$ cat src/rtl/instruction_fetch_unit.sv
// instruction_fetch_unit
// Fetch stage of the MIPS datapath: owns the program counter, presents it to a
// zero-wait combinational instruction memory and latches the returned word
// together with PC+4 into the IF/ID pipeline register. Supports stall, branch
// redirect with flush, a HALT state entered on HALT_WORD, and a fetch counter.
module instruction_fetch_unit #(
  parameter logic [31:0] RESET_PC  = 32'h0000_0000,
  parameter logic [31:0] HALT_WORD = 32'hFFFF_FFFF
) (
  input  logic        Clk,
  input  logic        Reset,
  input  logic        Stall,
  input  logic        BranchTaken,
  input  logic [31:0] BranchTarget,
  output logic [31:0] IMemAddress,
  input  logic [31:0] IMemInstruction,
  output logic [31:0] IF_ID_Instruction,
  output logic [31:0] IF_ID_PCPlus4,
  output logic        IF_ID_Valid,
  output logic        Halted,
  output logic [31:0] FetchCount
);

  typedef enum logic [0:0] {
    ST_RUN  = 1'b0,
    ST_HALT = 1'b1
  } state_t;

  state_t      state_r;
  state_t      state_s;
  logic [31:0] pc_r;
  logic [31:0] pc_s;
  logic [31:0] ifid_instr_r;
  logic [31:0] ifid_instr_s;
  logic [31:0] ifid_pc4_r;
  logic [31:0] ifid_pc4_s;
  logic        ifid_valid_r;
  logic        ifid_valid_s;
  logic [31:0] fetch_count_r;
  logic [31:0] fetch_count_s;
  logic        halted_r;
  logic        halted_s;
  logic [31:0] pc_plus4_s;
  logic [31:0] branch_pc_s;

  // Sequential address arithmetic; wraps naturally modulo 2^32.
  assign pc_plus4_s  = pc_r + 32'd4;
  // Redirect target is forced word-aligned so PC[1:0] stays zero.
  assign branch_pc_s = BranchTarget & 32'hFFFF_FFFC;

  // Next-state and next-register computation; branch beats stall beats halt hold.
  always_comb begin
    state_s       = state_r;
    pc_s          = pc_r;
    ifid_instr_s  = ifid_instr_r;
    ifid_pc4_s    = ifid_pc4_r;
    ifid_valid_s  = ifid_valid_r;
    fetch_count_s = fetch_count_r;
    if (BranchTaken) begin
      // Redirect and flush; any word fetched this cycle (even HALT_WORD) is dropped.
      pc_s         = branch_pc_s;
      ifid_instr_s = 32'h0000_0000;
      ifid_pc4_s   = 32'h0000_0000;
      ifid_valid_s = 1'b0;
      state_s      = ST_RUN;
    end else if (Stall) begin
      // Everything holds, in either state.
      state_s = state_r;
    end else begin
      case (state_r)
        ST_RUN: begin
          ifid_instr_s  = IMemInstruction;
          ifid_pc4_s    = pc_plus4_s;
          ifid_valid_s  = 1'b1;
          pc_s          = pc_plus4_s;
          fetch_count_s = fetch_count_r + 32'd1;
          if (IMemInstruction == HALT_WORD) begin
            state_s = ST_HALT;
          end else begin
            state_s = ST_RUN;
          end
        end
        ST_HALT: begin
          // Feed bubbles to decode while the PC sits still.
          ifid_instr_s = 32'h0000_0000;
          ifid_valid_s = 1'b0;
          state_s      = ST_HALT;
        end
        default: begin
          state_s = ST_RUN;
        end
      endcase
    end
    halted_s = (state_s == ST_HALT);
  end

  // State and pipeline registers with synchronous reset.
  always_ff @(posedge Clk) begin
    if (Reset) begin
      state_r       <= ST_RUN;
      pc_r          <= RESET_PC;
      ifid_instr_r  <= 32'h0000_0000;
      ifid_pc4_r    <= 32'h0000_0000;
      ifid_valid_r  <= 1'b0;
      fetch_count_r <= 32'h0000_0000;
      halted_r      <= 1'b0;
    end else begin
      state_r       <= state_s;
      pc_r          <= pc_s;
      ifid_instr_r  <= ifid_instr_s;
      ifid_pc4_r    <= ifid_pc4_s;
      ifid_valid_r  <= ifid_valid_s;
      fetch_count_r <= fetch_count_s;
      halted_r      <= halted_s;
    end
  end

  assign IMemAddress       = pc_r;
  assign IF_ID_Instruction = ifid_instr_r;
  assign IF_ID_PCPlus4     = ifid_pc4_r;
  assign IF_ID_Valid       = ifid_valid_r;
  assign Halted            = halted_r;
  assign FetchCount        = fetch_count_r;

endmodule
$ cat config.mk
export PLATFORM = asap7
export DESIGN_NAME = instruction_fetch_unit
export DESIGN_NICKNAME = d
export VERILOG_FILES = /design/src/rtl/instruction_fetch_unit.sv
export SDC_FILE = /design/constraint.sdc
export NUM_CORES = 1
export LEC_CHECK = 0
export BUFFER_PORTS_ARGS = -buffer_cell BUFx3_ASAP7_75t_R
export CAP_MARGIN = 40
export CORE_MARGIN = 0.75
export CORE_UTILIZATION = 55
export CORNER = WC
export DETAILED_ROUTE_END_ITERATION = 8
export GPL_ROUTABILITY_DRIVEN = 0
export GPL_TIMING_DRIVEN = 0
export HOLD_SLACK_MARGIN = 10.0
export PLACE_DENSITY_LB_ADDON = 0.05
export SLEW_MARGIN = 20
export SYNTH_ARGS = -nofsm -noshare
export SYNTH_HDL_FRONTEND = slang
export SYNTH_SLANG_ARGS = --single-unit
$ cat constraint.sdc
# times in ps, capacitances in fF
create_clock -name Clk -period 988 [get_ports Clk]
set_clock_uncertainty 5 [all_clocks]
set_input_delay 197.6 -clock Clk [delete_from_list [all_inputs] [get_ports Clk]]
set_output_delay 197.6 -clock Clk [all_outputs]
set_load 10 [all_outputs]
# After elaboration in Yosys (flattened, before gate mapping)
# Index checks and enable logic that the tools add are counted.
totals:
  latch_bits: 0
  output_inout_bits: 130
  rom_bits: 0
  memories: 0
  regBits: 130
  elab_cells: 26
  ram_bits: 0
classes:
  n_div: 0
  eq_ne: 3
  n_lt_le_gt_ge: 0
  shifts: 0
  n_reduce_logical: 4
  n_bitwise: 3
  add_sub_neg: 2
  n_mul: 0
  muxes: 7
op_table:
  columns: ["op", "n"]
  rows:
  - ["2-to-1 mux 32 bit", 3]
  - ["case mux 32 bit (2 select lines)", 1]
  - ["adder 32 x 1 -> 32 bit (second input constant)", 1]
  - ["adder 32 x 3 -> 32 bit (second input constant)", 1]
  - ["equality test 32 bit (second input constant)", 1]
  - ["case mux 1 bit (2 select lines)", 2]
  - ["AND reduction 2 bit", 2]
  - ["inverter 1 bit", 3]
  - ["AND reduction 3 bit", 1]
  - ["!= test 2 x 1 -> 1 bit (second input constant)", 1]
  - ["!= test 2 bit (second input constant)", 1]
  - ["OR reduction 2 bit", 1]
  - ["2-to-1 mux 1 bit", 1]

# Depth between registers and ports, before layout
# Gate-level depths: netlist of the first run.
logic_depth:
  ltp_word: 4
  depth_mapped: 8

# Worst setup path before layout of the first run
# Ideal clock, no wire load.
synth_path:
  path_kind: "input-to-reg"
  startpoint: "input port BranchTaken"
  endpoint: "register fetch_count_r[17] (netlist: FetchCount[17])"
  slack_ps: 435.7
  setup_time_ps: 29.9
  cell_stages: 6
  arrival_ps: 517.5
  path_buffers: 2
  cell_sequence: "OR5x1 BUFx3 OR4x1 BUFx3 OR4x1 AOI21x1"
synth_between:
  elab_chain_cells: 2
synth_lines:
  columns: ["item", "line", "text"]
  rows:
  - ["from (decl)", "13", "input logic BranchTaken,"]
  - ["inverter 1 bit (no source line)", null, null]
  - ["AND reduction 3 bit (no source line)", null, null]
  - ["to (signal assigned)", "113", "fetch_count_r <= fetch_count_s;"]
  - ["to (decl)", "39", "logic [31:0] fetch_count_r;"]
# No other way between the ends.
# A chain may end at the register's enable or synchronous reset.

# Worst setup path after layout of the first run
layout_path:
  startpoint: "register pc_r[7] (netlist: IMemAddress[7])"
  endpoint: "output port IMemAddress[7]"
layout_rtl:
  columns: ["item", "line", "text"]
  rows:
  - ["from (decl)", "31", "logic [31:0] pc_r;"]
  - ["from (signal assigned)", "109", "pc_r <= pc_s;"]
  - ["to (decl)", "15", "output logic [31:0] IMemAddress,"]
# No word-level cell between the ends.

==> results of run 1 <==
Yosys cell counts (18+ instances only):
cell        n
AND2x2     69
AND3x1     20
AO21x1     29
AO22x1     34
BUFx2      64
DFFHQNx1  126
INVx1     141
NOR2x1     18
OA21x2     45
OR3x1      45
OR4x1      32
XNOR2x2    25
cell usage in the layout (no fill, tap or decap), drive strengths merged:
master / Yosys / final
OR2: 10 / 10
NAND2: 13 / 13
NOR2: 18 / 18
AOI21: 12 / 12
OA31: 9 / 9
AND5: 7 / 7
AND3: 20 / 20
OAI22: 2 / 2
OAI21: 13 / 13
NAND3: 1 / 1
AO22: 34 / 34
DFFHQN: 126 / 126
INV: 142 / 144
AND4: 17 / 17
XOR2: 1 / 1
AO221: 2 / 2
BUF: 69 / 289
TIELO: 1 / 4
AO32: 5 / 5
OA221: 1 / 1
AO31: 3 / 3
OR3: 45 / 45
OA21: 45 / 45
OR4: 32 / 32
XNOR2: 25 / 25
AOI221: 2 / 2
OR5: 10 / 10
OA211: 12 / 12
NOR3: 10 / 10
AO21: 29 / 29
AOI211: 3 / 3
AOI22: 1 / 1
AND2: 69 / 69
area by class of cell:
type / count / area [µm²]
clock inverter: 2 / 0.146
clock buffer: 29 / 5.03
multi-input combinational: 451 / 49.3
fill: 1020 / 53.4
buffer: 69 / 5.19
inverter: 142 / 6.24
tie: 4 / 0.175
tap: 98 / 2.86
sequential: 126 / 36.7
timing repair buffer: 191 / 16.7
worst register-to-register path, delay by kind of cell (launching register included):
family | cells | stage delay [ps]
and+or+nand+nor | 3 | 219
DFF | 1 | 112
AOI/OAI and AO/OA | 2 | 111
buffers and inverters | 2 | 90
state kept, by name (all words and copies together), names as in the netlist:
signal	cells
IF_ID_Instruction	32
IMemAddress	30
IF_ID_Valid	1
IF_ID_PCPlus4	30
Halted	1
FetchCount	32
logic make-up after synthesis:
family / after synthesis / synth area share, %
AO/OA/AOI/OAI: 173 / 21.6
XOR/XNOR: 26 / 4.28
buffers and inverters: 211 / 11.7
flip-flops: 126 / 37.7
other: 1 / 0.0449
AND/OR/NAND/NOR: 252 / 24.7
per-stage QoR:
stage	utilization, %	area, µm²	setup slack [ps]
floorplan	-	97.6	436
global placement	66.7	117	351
detailed placement	66.7	117	351
CTS	69.6	122	432
global route	69.6	122	418
finish	69.6	122	429
final timing paths:
kind / start / endpoint / slack (ps) / cells after the start
worst min-delay path: IF_ID_PCPlus4[29] / IF_ID_PCPlus4[29] / 72 / 1
worst max register to register: IMemAddress[3] / IF_ID_PCPlus4[26] / 444 / 7
worst max-delay path: IMemAddress[7] / IMemAddress[7] / 429 / 3
worst min register to register: IF_ID_PCPlus4[29] / IF_ID_PCPlus4[29] / 72 / 1
layer usage:
layer	global-route usage [%]	up-vias	share of wire (%)
M1	-	3069	-
M2	30.2	4050	38
M3	25.8	504	47
M4	4.30	125	11
M5	3.15	0	3.8
M6	0	0	0
M7	0	-	0
power by group through the flow:
stage	sequential, µW	combinational, µW	clock (µW)
6_report	127	52.5	126
5_1_grt	127	54.2	131
4_1_cts	127	52.5	126
3_5_place_dp	131	52.3	0
3_3_place_gp	131	52.2	0
2_1_floorplan	130	37.6	0
==> metrics, run 1 <==
status completed; Syn Area/Cell 0.124 µm²; Die Y 14.8 µm; non-filler cells, final 1112; Arr. time, crit path 356 ps; Area growth, synth to finish 25.5%; cts repair resizes 0; Primary FF master, synth DFFHQNx1; share of post-route cells with drive strength above 1 46.1%; CTS Buf Count 17; CP Max Fanout 10; DRT iter0 DRCs 200; grt total ovfl 0; Comb power frac 17.2%; HPWL after detailed placement 1780 µm; vias per cell 6.97; Design Power 306 µW; pin count of the biggest net entering global routing 17; final setup violating endpoints 0; vias in the first global route 7186; CP Cell Sequence BUFx2 -> INVx1 -> BUFx3; Net Sw Frac 26.2%; Tot GR Track Use 13.0%; hold slack 72.2 ps; post-route ant nets 0; Final Cycle Share 56.5%; CP delay by family, top buffers and inverters; Final #Nets 1070; core footprint 176 µm²; maximum vdd drop 0.991 mV; unrepaired setup endpoints after global routing no; M3 routed WL 1110 µm; Cell Rows 49; Clk network pwr share 41.3%; Buf+Inv Stages, Crit Path 3; Pre-Repair DR Iteration Count 4; full die area 219 µm²; Max Slew Vio Count 0; Clock Sinks 126; total length of routed wires 2350 µm; Seq/Total Area, Yosys 37.7%; Skew-Pair Late Insertion Delay 123 ps; H-tree Lvls 4; Synth warnings 1; CTS tree done; synth top area cells DFFHQNx1 (38%), INVx1 (6.3%), AND2x2 (6.2%), BUFx2 (4.8%), OA21x2 (4.7%); Pint 224 µW; min-delay worst type reg2reg; post-synth top area cell DFFHQNx1; Max clock buf depth 2; Pwr Density 2500 nW/µm²; final worst path period need 559 ps; post-CTS setup buffers 0; Worst-path clk slew 22 ps; endpoint type of the worst setup path output port; placed cell count 1081; CP startpoint kind flop; max-cap viol count 0; Starting Density 55.5%; Synth top area share 37.7%; diode count 0; Switch Pwr 80.1 µW; Slew HR 52.4%; Required @ worst endpoint 785 ps; DRC viols 0; hold buffer count at cts 0; wire length on M2 902 µm; Vias 7748; routed len/inst 2.11 µm; Worst Tran Pin Value 152 ps; Crit-path slowest cell DFFHQNx1; sequential share of power 41.5%; register bit total from synthesis 126; Yosys cell types 37; I/O pin cnt 198; CTS Root Cell BUFx4; final setup TNS 0 ps; die span in x 14.8 µm; Mapped Cells 789; WL M4 247 µm; ys async rst share 0%; Setup CP Type reg2out; Worst path max stage delay 97 ps; Hold Fails Final Rpt 0; fmax 1790 MHz; I/O Buffers 191; first-pass GRT wire length 3520 µm; Mapped Area 97.5 µm²; Leak 1.74 µW
No activity file was read; power rests on OpenSTA's default activity.
==> run 2: changes to the inputs <==
--- a/config.mk
+++ b/config.mk
@@ -5,6 +5,7 @@
 export SDC_FILE = /design/constraint.sdc
 export NUM_CORES = 1
 export LEC_CHECK = 0
+export ABC_AREA = 1
 export BUFFER_PORTS_ARGS = -buffer_cell BUFx3_ASAP7_75t_R
 export CAP_MARGIN = 40
 export CORE_MARGIN = 0.75
==> constraint.sdc (replaced) <==
# times in ps, capacitances in fF
create_clock -name Clk -period 550 [get_ports Clk]
set_clock_uncertainty 5 [all_clocks]
set_input_delay 110 -clock Clk [delete_from_list [all_inputs] [get_ports Clk]]
set_output_delay 110 -clock Clk [all_outputs]
set_load 10 [all_outputs]
==> metrics, run 2 <==
CTS Root Cell BUFx4; FILL cells 1146 (+12%); CP delay by family, top simple AND/OR/NAND/NOR gates; Area growth, synth to finish 24.9%; Seq/Total Area, Yosys 33.9% (-3.8 points); M4 Track Usage GR 3.85% (-0.45 points); post-synth top area cell DFFHQNx1; Worst Tran Pin Value 110 ps (-42.4 ps); worst hold path depth 3 (+2); HPWL after detailed placement 1920 µm (+8.0%); non-filler cells, final 1249 (+12%); Pint 416 µW (+86%); final setup TNS 0 ps (unchanged); Starting Density 56.3% (+0.80 points); Post-synth top cells INVx1 (154), DFFHQNx1 (126), NOR2x1 (96); Buf+Inv Stages, Crit Path 1 (-2); Arr. time, crit path 563 ps (+207 ps); Clock Sinks 126 (unchanged); M2 Use GR 30.9% (+0.66 points); endpoint type of the worst setup path flop; Tot GR Track Use 12.7% (-0.36 points); most frequent CP cell NAND2x1; H-tree Lvls 4 (unchanged); M3 global-route usage 24.0% (-1.8 points); share of post-route cells with drive strength above 1 37.3% (-8.7 points); grt total ovfl 0 (unchanged); Vias 8371 (+8.0%); Crit-path slowest cell DFFHQNx1; CP startpoint kind flop; die span in x 15.5 µm (+4.9%); status completed; placed cell count 1204 (+11%); ys async rst share 0% (unchanged); register bit total from synthesis 126 (unchanged); routed len/inst 2.01 µm (-4.6%); vias per cell 6.70 (-3.8%); Leak 1.80 µW (+3.1%); CP Cell Sequence NOR2x1 -> NAND2x1 -> INVx2 -> NAND2x1 -> NOR2x1 -> XOR2x2 -> NAND2x1 -> AOI21x1; DRT iter0 DRCs 111 (-45%); Pwr Density 4320 nW/µm² (+73%); Synth warnings 1 (unchanged); critical path depth 8 (+5); CP Max Fanout 5 (-5); post-route ant nets 0 (unchanged); Slew HR 65.6% (+13 points); sequential share of power 39.0% (-2.5 points); final worst path period need 471 ps; Mapped Area 108 µm² (+11%); Required @ worst endpoint 642 ps (-144 ps); Comb power frac 16.8% (-0.4 points); Worst-path clk slew 23 ps (about the same); final setup violating endpoints 0 (unchanged); DRC viols 0 (unchanged); Final #Nets 1202 (+12%); CTS Buf Count 17 (unchanged); Synth top area share 33.9% (-3.8 points); Switch Pwr 167 µW (+110%); fmax 2120 MHz; I/O Buffers 190 (-0.52%); Worst path max stage delay 113 ps (+15 ps); Die Y 15.5 µm (+4.9%); cell with the most instances after synthesis INVx1; worst reg2reg path depth 8 (+1); most frequent cells in the layout BUFx3 (191), INVx1 (154), DFFHQNx1 (126), NOR2x1 (96), NAND2x1 (93); Yosys cell types 27 (-27%); Setup CP Type reg2reg; min-delay worst type in2reg; Syn Area/Cell 0.119 µm² (-3.5%); diode count 0 (unchanged); unrepaired setup endpoints after global routing no; Clk network pwr share 44.3% (+3.0 points); I/O pin cnt 198 (unchanged); synth top area cells DFFHQNx1 (34%), NOR2x1 (7.7%), NAND2x1 (7.5%), INVx1 (6.2%), AOI21x1 (5.9%); Skew-Pair Late Insertion Delay 125 ps (about the same); core footprint 193 µm² (+9.6%); Design Power 585 µW (+91%); Pre-Repair DR Iteration Count 4 (unchanged); Net Sw Frac 28.5% (+2.3 points); full die area 241 µm² (+10%); Hold Fails Final Rpt 0 (unchanged); maximum vdd drop 1.79 mV (+80%); max-cap viol count 0 (unchanged); Cell Rows 51 (+4.1%); Most Crowded Layer GR M2; Final Cycle Share 85.7%; vias in the first global route 7902 (+10%); cts repair resizes 0 (unchanged); commonest non-fill, non-tap cell in the layout BUFx3; Mapped Cells 909 (+15%); CTS tree done; Max Slew Vio Count 0 (unchanged); first-pass GRT wire length 3910 µm (+11%); pin count of the biggest net entering global routing 17 (unchanged); Max clock buf depth 2 (unchanged); total length of routed wires 2510 µm (+7.2%); Primary FF master, synth DFFHQNx1
run 2: cell types whose count changed in the layout (fill, tap and decap cells not counted), moves of 22 or more:
cell,before,now
NAND3x1,1,23
OR4x1,32,0
XNOR2x2,25,0
AOI21x1,12,55
NAND2x1,13,93
OR3x1,45,3
NOR2x1,18,96
run 2: power by group through the flow:
stage	logic (µW)	registers, µW	clock network (µW)
after floorplan	69.9	234	0
final	98.1	228	259
after CTS	97.5	228	260
after global routing	102	228	267
after detailed placement	96.5	235	0
after global placement	96.4	235	0
run 2: cells by family after synthesis:
logic type	after synthesis	share of synthesized area [%]
other	1	0.0404
AOI/OAI and AO/OA	222	23.6
DFF	126	33.9
buffers and inverters	205	9.59
xor gates and xnor gates	17	2.52
and+or+nand+nor	338	30.4
run 2: timing repair:
| action | 4_1_cts | 5_1_grt |
|---|---|---|
| hold buffers | 7 | 6 |
| endpoints found under the hold margin | 7 | 6 |
| setup buffers | 0 | 0 |
run 2: final timing paths:
check                               startpoint        endpoint  slack, ps
worst min-delay path                     Reset   FetchCount[4]         18
worst max-delay path             FetchCount[9]  FetchCount[20]         79
worst max register to register   FetchCount[9]  FetchCount[20]         79
worst min register to register  FetchCount[11]  FetchCount[11]         91
run 2: metal layers:
metal	part of all wire, %	wire (µm)
M2	41	1030
M3	46	1150
M4	9.4	237
M5	3.8	96
M6	0	0
M7	0	0
run 2: worst reg2reg max path: cells and delay by family, from the launching register on:
family	cells	stage delay, ps
AND/OR/NAND/NOR	5	217
flip-flops	1	113
AO/OA/AOI/OAI	1	19
XOR/XNOR	1	56
buffers and inverters	1	33
run 2: area by class of cell:
class | count | area (µm²) | share of cell area, %
tap | 102 | 2.97 | 2.20
timing repair buffer | 203 | 17.6 | 13.0
clock inverter | 11 | 1.47 | 1.09
sequential | 126 | 36.7 | 27.1
inverter | 160 | 7.10 | 5.24
multi-input combinational | 577 | 61.2 | 45.2
buffer | 45 | 3.30 | 2.43
clock buffer | 21 | 4.88 | 3.61
tie | 4 | 0.175 | 0.129
run 2: stage by stage:
| step | hold WS [ps] | utilization [%] | cell area [µm²] | worst slack [ps] |
|---|---|---|---|---|
| global route | 12.4 | 70.3 | 135 | 68.7 |
| floorplan | 84.4 | - | 109 | 118 |
| detailed placement | 90.6 | 66.5 | 128 | 62.5 |
| global placement | 89.6 | 66.5 | 128 | 61.7 |
| CTS | 10.3 | 70.1 | 135 | 82.1 |
| finish | 17.6 | 70.3 | 135 | 78.7 |
==> run 3: changes to the inputs <==
--- a/config.mk
+++ b/config.mk
@@ -11,10 +11,12 @@
 export CORE_MARGIN = 0.75
 export CORE_UTILIZATION = 55
 export CORNER = WC
+export CTS_BUF_LIST = BUFx8_ASAP7_75t_R BUFx16f_ASAP7_75t_R
 export DETAILED_ROUTE_END_ITERATION = 8
 export GPL_ROUTABILITY_DRIVEN = 0
 export GPL_TIMING_DRIVEN = 0
 export HOLD_SLACK_MARGIN = 10.0
+export MAX_ROUTING_LAYER = M5
 export PLACE_DENSITY_LB_ADDON = 0.05
 export SLEW_MARGIN = 20
 export SYNTH_ARGS = -nofsm -noshare
==> metrics, run 3 (synthesized netlist as in run 2, its figures left out) <==
CP startpoint kind flop; WL M4 232 µm (-2.1%); Vias 8311 (-0.72%); final setup violating endpoints 0 (unchanged); post-CTS setup buffers 0 (unchanged); pin count of the biggest net entering global routing 17 (unchanged); placed cell count 1204 (unchanged); first-pass GRT wire length 3930 µm (+0.43%); vias in the first global route 7845 (-0.72%); cts repair resizes 0 (unchanged); Final #Nets 1189 (-1.1%); wire length on M2 1040 µm (+0.68%); status completed; Cell Rows 51 (unchanged); HPWL after detailed placement 1920 µm (unchanged); I/O Buffers 190 (unchanged); grt total ovfl 0 (unchanged); diode count 0 (unchanged); Area growth, synth to finish 25.4%; Max clock buf depth 2 (unchanged); vias per cell 6.72 (+0.33%); endpoint type of the worst setup path flop; commonest non-fill, non-tap cell in the layout BUFx3; Tot GR Track Use 16.6% (+3.9 points); full die area 241 µm² (unchanged); routed len/inst 2.03 µm (+0.93%); I/O pin cnt 198 (unchanged); H-tree Lvls 4 (unchanged); Required @ worst endpoint 628 ps (-13 ps); maximum vdd drop 2.44 mV (+36%); post-route ant nets 0 (unchanged); Final Cycle Share 85.9% (+0.19 points); max-cap viol count 0 (unchanged); die span in x 15.5 µm (unchanged); most frequent cells in the layout BUFx3 (191), INVx1 (154), DFFHQNx1 (126), NOR2x1 (96), NAND2x1 (93); Skew-Pair Late Insertion Delay 112 ps (-13 ps); Arr. time, crit path 551 ps (-12 ps); DRC viols 0 (unchanged); unrepaired setup endpoints after global routing no; Pre-Repair DR Iteration Count 3 (-1); core footprint 193 µm² (unchanged); CTS Buf Count 17 (unchanged); Slew HR 65.1% (-0.46 points); share of post-route cells with drive strength above 1 36.6% (-0.72 points); Design Power 639 µW (+9.3%); CP Max Fanout 5 (unchanged); Starting Density 56.3% (unchanged); Clock Sinks 126 (unchanged); Setup CP Type reg2reg; Pwr Density 4700 nW/µm² (+8.9%); Hold Fails Final Rpt 0 (unchanged); Die Y 15.5 µm (unchanged); final worst path period need 472 ps (+1.02 ps); non-filler cells, final 1236 (-1.0%); Worst-path clk slew 20 ps (-3 ps); final setup TNS 0 ps (unchanged); total length of routed wires 2510 µm (-0.12%); Max Slew Vio Count 0 (unchanged); Worst Tran Pin Value 112 ps (+1.48 ps); hold buffer count at cts 0 (-7); Leak 1.82 µW (+1.3%); CTS tree done; CTS Root Cell BUFx8; M3 routed WL 1140 µm (-0.87%); min-delay worst type in2reg; DRT iter0 DRCs 143 (+29%); fmax 2120 MHz (-0.22%)
## run 3: changes by cell type in the layout (fill, tap and decap cells not counted)
cell	previous run	this run
BUFx24	3	0
INVx2	5	6
BUFx16f	0	19
BUFx2	57	44
BUFx4	1	0
BUFx8	0	1
BUFx10	17	0
## run 3: area by class of cell
type	instances	area (µm²)
sequential	126	36.7
tap	102	2.97
multi-input combinational	577	61.2
fill	1144	56.7
buffer	45	3.30
timing repair buffer	190	16.6
clock buffer	20	6.27
clock inverter	12	1.53
inverter	160	7.10
tie	4	0.175
## run 3: power breakdown
| part | leakage [µW] | internal [µW] | switching, µW |
|---|---|---|---|
| registers | 0.331 | 223 | 5.54 |
| clock network | 0.156 | 201 | 113 |
| logic | 1.33 | 35.3 | 60.3 |
## run 3: layer usage
| layer | global-route usage, % | part of all wire [%] | vias up |
|---|---|---|---|
| M5 | 4.01 | 4.0 | 0 |
| M4 | 3.07 | 9.2 | 122 |
| M6 | - | 0 | 0 |
| M2 | 31.4 | 41 | 4366 |
| M3 | 23.9 | 45 | 508 |
| M7 | - | 0 | - |
| M1 | - | - | 3315 |
## run 3: path summary, 6_finish.rpt
path,start,endpoint,slack (ps),cells after the start
worst max-delay path,FetchCount[9],FetchCount[20],78,8
worst min-delay path,BranchTarget[21],IMemAddress[21],23,3
worst max register to register,FetchCount[9],FetchCount[20],78,8
worst min register to register,Halted,Halted,90,1
## run 3: through the flow
step           hold slack (ps)  setup WS [ps]  instance area [µm²]  util (%)
4_1_cts                   21.8           81.5                  136      70.6
2_1_floorplan             84.4            118                  109         -
3_5_place_dp              90.6           62.4                  128      66.5
6_report                  22.9           77.7                  136      70.6
3_3_place_gp              89.6           61.7                  128      66.5
5_1_grt                   20.1           66.2                  136      70.6
## run 3: critical path: stages (launching register included)
cell and delay (ps):
DFFHQNx1 112, NOR2x1 61, NAND2x1 64, INVx2 32, NAND2x1 42, NOR2x1 35
XOR2x2 56, NAND2x1 14, AOI21x1 19
